File: config.mk
export PLATFORM = ihp-sg13g2
export DESIGN_NAME = ucie_lane_striper
export DESIGN_NICKNAME = d
export VERILOG_FILES = /design/src/rtl/ucie_lane_striper.sv
export SDC_FILE = /design/constraint.sdc
export NUM_CORES = 2
export LEC_CHECK = 0
export BUFFER_PORTS_ARGS = -buffer_cell sg13g2_buf_2
export CAP_MARGIN = 20
export CORE_AREA = 22 22 474 365
export DETAILED_ROUTE_END_ITERATION = 8
export DIE_AREA = 0 0 496 387
export PLACE_DENSITY = 0.61
export SKIP_LAST_GASP = 1
export SLEW_MARGIN = 0
export SYNTH_ARGS = -nofsm -noshare
export SYNTH_HDL_FRONTEND = slang
export SYNTH_SLANG_ARGS = --single-unit
File: constraint.sdc
create_clock -name clk -period 3.23 [get_ports clk]
set_clock_uncertainty 0.2 [all_clocks]
set_input_delay 0.1615 -clock clk [delete_from_list [all_inputs] [get_ports clk]]
set_output_delay 0.1615 -clock clk [all_outputs]
set_load 0.03 [all_outputs]
File: src/rtl/ucie_lane_striper.sv
// ucie_lane_striper: splits RDI flits into per-channel chunks over the enabled SDR lanes,
// stretching a flit over several beats when lanes are degraded.
module ucie_lane_striper #(
  parameter int DATA_W = 384,
  parameter int NUM_CH = 2,
  parameter int CNT_W  = 16
) (
  input  logic                clk,
  input  logic                rst_n,
  input  logic [DATA_W-1:0]   lp_data,
  input  logic                lp_valid,
  input  logic                lp_irdy,
  output logic                pl_trdy,
  input  logic [NUM_CH-1:0]   i_ch_mask,
  input  logic                i_phy_rdy,
  output logic [DATA_W-1:0]   o_ch_data,
  output logic [NUM_CH-1:0]   o_ch_vld,
  output logic                o_last,
  output logic [CNT_W-1:0]    o_flit_cnt,
  output logic                o_mask_err,
  input  logic                i_err_clr
);
  localparam int CH_W = DATA_W / NUM_CH;
  localparam int BW   = $clog2(NUM_CH) + 1;
  typedef enum logic {IDLE, SEND} state_t;
  state_t              r_state, w_state_nxt;
  logic [DATA_W-1:0]   r_data, r_ch_data, w_src_data, w_map_data;
  logic [NUM_CH-1:0]   r_mask, r_ch_vld, w_src_mask, w_map_vld;
  logic [BW-1:0]       r_beat, w_src_beat;
  logic [CNT_W-1:0]    r_flit_cnt;
  logic                r_last, r_mask_err, w_map_last;
  logic                w_any, w_slot, w_accept, w_advance, w_done, w_err_set;
  assign w_any     = |i_ch_mask;
  // a new flit may enter when idle, or in the cycle the last beat is consumed
  assign w_slot    = (r_state == IDLE) | (r_last & i_phy_rdy);
  assign pl_trdy   = rst_n & w_slot & w_any;
  assign w_accept  = lp_valid & lp_irdy & pl_trdy;
  assign w_advance = (r_state == SEND) & i_phy_rdy;
  assign w_done    = w_advance & r_last;
  assign w_err_set = lp_valid & lp_irdy & w_slot & ~w_any;
  assign o_ch_data  = r_ch_data;
  assign o_ch_vld   = r_ch_vld;
  assign o_last     = r_last;
  assign o_flit_cnt = r_flit_cnt;
  assign o_mask_err = r_mask_err;
  always_comb begin
    w_state_nxt = r_state;
    if (r_state == IDLE)
      w_state_nxt = w_accept ? SEND : IDLE;
    else if (w_done)
      w_state_nxt = w_accept ? SEND : IDLE;
  end
  // beat being loaded next: beat 0 of a new flit, or the following beat of the current one
  always_comb begin
    int k;
    int r;
    w_src_data = w_accept ? lp_data : r_data;
    w_src_mask = w_accept ? i_ch_mask : r_mask;
    w_src_beat = w_accept ? '0 : r_beat + BW'(1);
    w_map_data = '0;
    w_map_vld  = '0;
    k = 0;
    r = 0;
    for (int n = 0; n < NUM_CH; n++)
      k = k + int'(w_src_mask[n]);
    for (int n = 0; n < NUM_CH; n++) begin
      if (w_src_mask[n]) begin
        for (int c = 0; c < NUM_CH; c++) begin
          if (c == int'(w_src_beat) * k + r) begin
            w_map_data[n*CH_W +: CH_W] = w_src_data[c*CH_W +: CH_W];
            w_map_vld[n] = 1'b1;
          end
        end
        r = r + 1;
      end
    end
    w_map_last = (int'(w_src_beat) + 1) * k >= NUM_CH;
  end
  always_ff @(posedge clk or negedge rst_n) begin
    if (!rst_n) begin
      r_state    <= IDLE;
      r_data     <= '0;
      r_mask     <= '0;
      r_beat     <= '0;
      r_ch_data  <= '0;
      r_ch_vld   <= '0;
      r_last     <= 1'b0;
      r_flit_cnt <= '0;
      r_mask_err <= 1'b0;
    end else begin
      r_state    <= w_state_nxt;
      r_mask_err <= i_err_clr ? 1'b0 : (r_mask_err | w_err_set);
      if (w_done)
        r_flit_cnt <= r_flit_cnt + CNT_W'(1);
      if (w_accept) begin
        r_data    <= lp_data;
        r_mask    <= i_ch_mask;
        r_beat    <= '0;
        r_ch_data <= w_map_data;
        r_ch_vld  <= w_map_vld;
        r_last    <= w_map_last;
      end else if (w_advance & ~r_last) begin
        r_beat    <= w_src_beat;
        r_ch_data <= w_map_data;
        r_ch_vld  <= w_map_vld;
        r_last    <= w_map_last;
      end else if (w_done) begin
        r_ch_vld  <= '0;
        r_last    <= 1'b0;
      end
    end
  end
endmodule

## Word-level counts from Yosys, hierarchy flattened

Index checks and enable logic that the tools add are counted.
Widths: inputs -> output; s select.

| storage, ports and cells | value |
|---|---|
| bits in writable memories | 0 |
| bits in latches | 0 |
| bits of input ports | 392 |
| memories kept | 0 |
| flip-flop bits (word level) | 793 |
| bits in read-only memories | 0 |
| logic and storage cells | 69 |

| cells by class | value |
|---|---|
| add/subtract/negate cells | 5 |
| reduce and logical (&&, ||, !) cells | 5 |
| shift operators | 0 |
| bitwise operators | 15 |
| order comparisons | 1 |
| multipliers | 2 |
| divide/modulo/power cells | 0 |
| muxes and demuxes | 30 |
| equality and inequality tests | 2 |

Operator list:

| kind | count |
|---|---|
| $mux 192 | 6 |
| $mux 384 | 3 |
| $eq 2x32->1 const A | 2 |
| $logic_not 32->1 | 2 |
| $add 5x32->32 | 1 |
| $add 16x1->16 const B | 1 |
| $mux 1 | 14 |
| $mux 2 | 7 |
| $and 1x1->1 | 10 |
| $ge 5x2->1 const B | 1 |
| $mul 3x2->5 | 1 |
| $mul 2x2->4 | 1 |
| $add 2x1->3 const B | 1 |
| $not 1->1 | 3 |
| $reduce_bool 3->1 | 1 |
| $add 1x1->2 | 1 |
| $add 2x1->2 const B | 1 |
| $or 1x1->1 | 2 |
| $reduce_bool 2->1 | 1 |
| $reduce_or 2->1 | 1 |

## Depth between registers and ports, before layout

| depth | value |
|---|---|
| depth in word-level cells | 15 |
| gate-level depth with buffers | 10 |
| gate-level depth less buffers | 5 |

## Worst setup path after synthesis

OpenSTA, ideal clock, no wires.

| timing | value |
|---|---|
| kind | register -> register |
| from | register r_last (netlist: o_last) |
| to | register r_ch_data[196] (netlist: o_ch_data[196]) |
| slack | 1558 ps |
| arrival time | 1346 ps |
| clock period less this slack | 1672 ps |
| required time | 2903 ps |
| cell stages (with the launch flop) | 11 |
| buffers on the path | 5 |
| cell sequence | dfrbpq_1 > buf_16 > nand2_1 > a221oi_1 > buf_1 > buf_8 > buf_4 > buf_8 > mux2_1 > o21ai_1 > nand3_1 |

RTL lines:

| what | RTL line | text |
|---|---|---|
| start, declared | 31 | `logic r_last, r_mask_err, w_map_last;` |
| start signal, assigned | 101 | `r_last <= w_map_last;` |
| start signal, assigned | 106 | `r_last <= w_map_last;` |
| $and 1x1->1 * | 35 | `assign w_slot = (r_state == IDLE) \| (r_last & i_phy_rdy);` |
| $or 1x1->1 * | 35 |  |
| $and 1x1->1 * (2 in series) | 36 | `assign pl_trdy = rst_n & w_slot & w_any;` |
| $and 1x1->1 * | 37 | `assign w_accept = lp_valid & lp_irdy & pl_trdy;` |
| $mux 384 * | -- |  |
| named net w_src_data[196] | 27 | `logic [DATA_W-1:0] r_data, r_ch_data, w_src_data, w_map_data;` |
| $mux 192 * | 69 | `if (c == int'(w_src_beat) * k + r) begin` |
| $mux 192 * | 67 | `if (w_src_mask[n]) begin` |
| $mux 384 | 102 | `end else if (w_advance & ~r_last) begin` |
| $mux 384 * | 95 | `if (w_accept) begin` |
| end signal, assigned | 99 | `r_ch_data <= w_map_data;` |
| end signal, assigned | 104 | `r_ch_data <= w_map_data;` |
| end, declared | 27 |  |

The timed path passes the listed nets; every way through them passes the cells marked *. The select of a mux whose other input is x is not followed.
A chain may end at the register's enable or synchronous reset.

## Worst setup path in the final report

| timing | value |
|---|---|
| from | input rst_n |
| to | register r_ch_data[318] (netlist: o_ch_data[318]) |

| between the ends | value |
|---|---|
| word-level cells in the longest chain between the ends | 13 |

Ends and longest elaborated chain:

| what | RTL line | text |
|---|---|---|
| start, declared | 9 | `input logic rst_n,` |
| $and 1x1->1 * (2 in series) | 36 |  |
| $and 1x1->1 * | 37 |  |
| $mux 2 | -- |  |
| $add 1x1->2 | 65 | `k = k + int'(w_src_mask[n]);` |
| $mul 2x2->4 | 69 |  |
| $add 5x32->32 | 69 |  |
| $logic_not 32->1 | 69 |  |
| $mux 192 (2 in series) | 69 |  |
| $mux 192 | 67 |  |
| $mux 384 | 102 |  |
| $mux 384 | 95 |  |

Every way passes the cells marked *; elsewhere a longest branch is shown, timed or not. The select of a mux whose other input is x is not followed.

==> impl_summary.log <==
INFO  metric postCtsSetupRepairBufs = 0
INFO  metric die_x = 496 um
INFO  metric port_buffers = 796
INFO  metric synth.avg_cell_area = 21.4 um^2
INFO  metric synth-seq-cells = 793
INFO  metric synth_largest_area_cell = dfrbpq_1
INFO  metric setup.worst_path.class = input port to flip-flop
INFO  metric number_of_antenna_violations_at_the_first_check_in_global_routing = 0
INFO  metric syn-num-nets = 3,243
INFO  metric placed_cells = 3,884
INFO  metric cts_root_buf = buf_16
INFO  metric min-delay-path-class = flip-flop to flip-flop
INFO  metric fmax = 383 MHz
INFO  metric cts-root-to-sink-buffers = 3
INFO  metric pin_count_of_the_biggest_net_entering_global_routing = 17
INFO  metric place_hpwl = 137 mm
INFO  metric vdd_ir_drop_max = 5690 uV
INFO  metric htree_num_levels = 4
INFO  metric vias = 27,900
INFO  metric critical_path.max_fanout = 8
INFO  metric vias_per_cell = 6.33
INFO  metric violations_in_the_final_reports = max-fanout violations
INFO  metric synth.cell_area = 60,900 um^2
INFO  metric grt_setup_unrepaired = no
INFO  metric cp_slowest_stage_delay = 0.48 ns
INFO  metric critical_path.startpoint_type = input port
INFO  metric post_dp_cell_area = 69,100 um^2
INFO  metric final-hold-violation-count = 0
INFO  metric placementRows = 90
INFO  metric routedWlPerCell = 40.1 um
INFO  metric initial_utilization = 39.7%
INFO  metric timing.max_slew.rel_slack = 75.5%
INFO  metric floorplan.die.height = 387 um
INFO  metric cts.sinks = 793
INFO  metric final_cell_count_without_fillers = 4,409
INFO  metric floorplan.io_pins = 797
INFO  metric wire_length_of_the_first_global_routing_pass = 250 mm
INFO  metric critical-path-top-cell-by-count = nand3_1
INFO  metric layout-area-overhead-vs-synth = 33.6%
INFO  metric first_global_vias = 30,200
INFO  metric cp-end-kind = flip-flop
INFO  metric routed_wirelength = 177 mm
INFO  metric yosysSeqAreaShare = 63.7%
INFO  metric synth.cells.most_frequent = dfrbpq_1, nand3_1, o21ai_1, mux2_1, nand2_1
INFO  metric final_core_util = 53.0%
INFO  metric p_per_area = 485 nW/um^2
INFO  metric detail_route.iter0.violations = 1,566
INFO  metric ctsHoldBuffers = 394
INFO  metric worst_ep_arrival_time = 2.64 ns
INFO  metric dr.pass1.iters = 5
INFO  metric design.core.area = 154,000 um^2
INFO  metric clkLatencyLatePin = 0.36 ns
INFO  metric max_cap_viol_count = 0
INFO  metric critical_path_required = 3.26 ns
INFO  metric postCtsResizedCells = 0
INFO  metric period_share = 80.9%
INFO  metric synth_most_common_cell = dfrbpq_1
INFO  metric numCtsBuffers = 117
INFO  metric cts_tree = built
INFO  metric drive_gt1_share = 21.8%
INFO  metric report.final.setup_viol = 0
INFO  metric fin_tns_setup = 0 ns
INFO  metric full_die_area = 192,000 um^2
INFO  metric cts.clk_slew.worst_paths = 0.03 ns
INFO  metric total_leakage_power = 5.23 uW
INFO  metric finalWeightedCongestion = 0.601
INFO  metric total_power = 39,500 uW
INFO  metric final_area = 81,400 um^2
INFO  metric ys_dominant_reg_cell = dfrbpq_1
INFO  metric post-route-min-period = 2.61 ns
INFO  metric antennaDiodeCount = 0
INFO  metric max_fanout_violation_count = 1
INFO  metric worstPathCellList = dlygate4sd3_1, buf_2, nand3_1, dlygate4sd3_1, a21oi_2, a21o_1, buf_8, buf_2, buf_1, nand3_1, nand3_1
INFO  metric ys.warnings.count = 1
INFO  metric tap_cells = 0
INFO  metric synth.area.top_cells = dfrbpq_1, mux2_1, nand3_1
INFO  metric drt_drc_violations_left = 0
INFO  metric cpMaxStageDelayCell = a21o_1
INFO  metric finalMaxSlewViolations = 0
INFO  metric tightestPinTransition = 0.613 ns
INFO  metric synth_cell_types = 30
INFO  metric antenna_left = 0
INFO  metric grt_resource_usage_total = 11.5%
INFO  metric layout.filler_cells = 7,992
INFO  metric global_route.overflow_total = 0
INFO  metric synth_top_area_share = 63.7%
INFO  metric status = finished, violations left
INFO  metric nNetsFinal = 4,789
INFO  metric synth_cells = 2,851
kinds of logic after synthesis:
group | synth area share (%)
XOR/XNOR | 0.429
AND/OR/NAND/NOR | 8.80
AO/OA/AOI/OAI | 9.41
flip-flops | 63.7
buffers and inverters | 6.15
multiplexers | 11.5
metrics by stage:
step | hold WS (ns) | setup slack (ns)
after floorplan | 0.0142 | 1.56
after global placement | 0.0737 | 0.837
after detailed placement | 0.0752 | 0.787
after CTS | 0.0236 | 0.632
after global routing | 0.0755 | 0.482
final | 0.0783 | 0.618
cell usage in the layout (no fill, tap or decap), types with 2 or more instances in the layout:
cell type / Yosys / layout
nand2_1: 208 / 208
buf_8: 31 / 3
nor3_1: 4 / 4
o21ai_1: 387 / 387
and2_1: 2 / 2
nor2_1: 12 / 12
xor2_1: 8 / 8
dfrbpq_1: 793 / 793
buf_1: 51 / 437
a21oi_1: 4 / 4
nand4_1: 3 / 3
buf_16: 1 / 130
buf_4: 26 / 6
mux2_1: 385 / 385
xnor2_1: 10 / 10
nand3_1: 390 / 390
and3_1: 4 / 4
dlygate4sd3_1: 0 / 394
inv_1: 199 / 200
a21o_1: 5 / 5
buf_2: 126 / 822
a22oi_1: 193 / 193
critical path: cells and delay by family:
kind	cells	cell delay [ns]
and+or+nand+nor	3	0.35
buffers and inverters	6	1.50
AOI/OAI and AO/OA	2	0.60
worst paths after layout:
kind / from / endpoint / slack (ns) / cells after the start
setup / recovery: rst_n / o_ch_data[318]$_DFFE_PN0P_ / 0.62 / 11
hold / removal: o_flit_cnt[15]$_DFFE_PN0P_ / o_flit_cnt[15]$_DFFE_PN0P_ / 0.08 / 1
setup reg to reg: o_last$_DFFE_PN0P_ / o_ch_data[347]$_DFFE_PN0P_ / 0.83 / 9
hold reg to reg: o_flit_cnt[15]$_DFFE_PN0P_ / o_flit_cnt[15]$_DFFE_PN0P_ / 0.08 / 1
max in group asynchronous: rst_n / o_ch_data[41]$_DFFE_PN0P_ / 0.86 / 9
min in group asynchronous: rst_n / o_ch_data[170]$_DFFE_PN0P_ / 0.39 / 3
registers in the layout, summed over array words and instances (netlist names):
signal,flops
o_ch_data,384
o_ch_vld,2
o_flit_cnt,16
o_last,1
o_mask_err,1
r_beat,2
r_data,384
r_mask,2
r_state,1
cell type report:
type                            instances  area (um^2)  share of cell area (%)
Inverter                              199         1080                    1.33
Clock inverter                          1         5.44                 0.00669
Timing Repair Buffer                 1662        17200                    21.2
Clock buffer                          130         5900                    7.24
Multi-Input combinational cell       1624        18300                    22.5
Sequential cell                       793        38800                    47.7
where the power goes:
part	total (uW)	switching, uW	internal [uW]
registers	21400	1840	19600
logic	9260	5660	3600
clock network	8810	2970	5830
routing by layer:
metal   track usage [%]  up-vias  wire length [um]
Metal5                0        -               146
Metal4            0.453       15              5510
Metal3             21.4      693             90300
Metal2             24.5    13500             80700
Metal1                -    13700                 -
No activity file was read; power rests on OpenSTA's default activity.
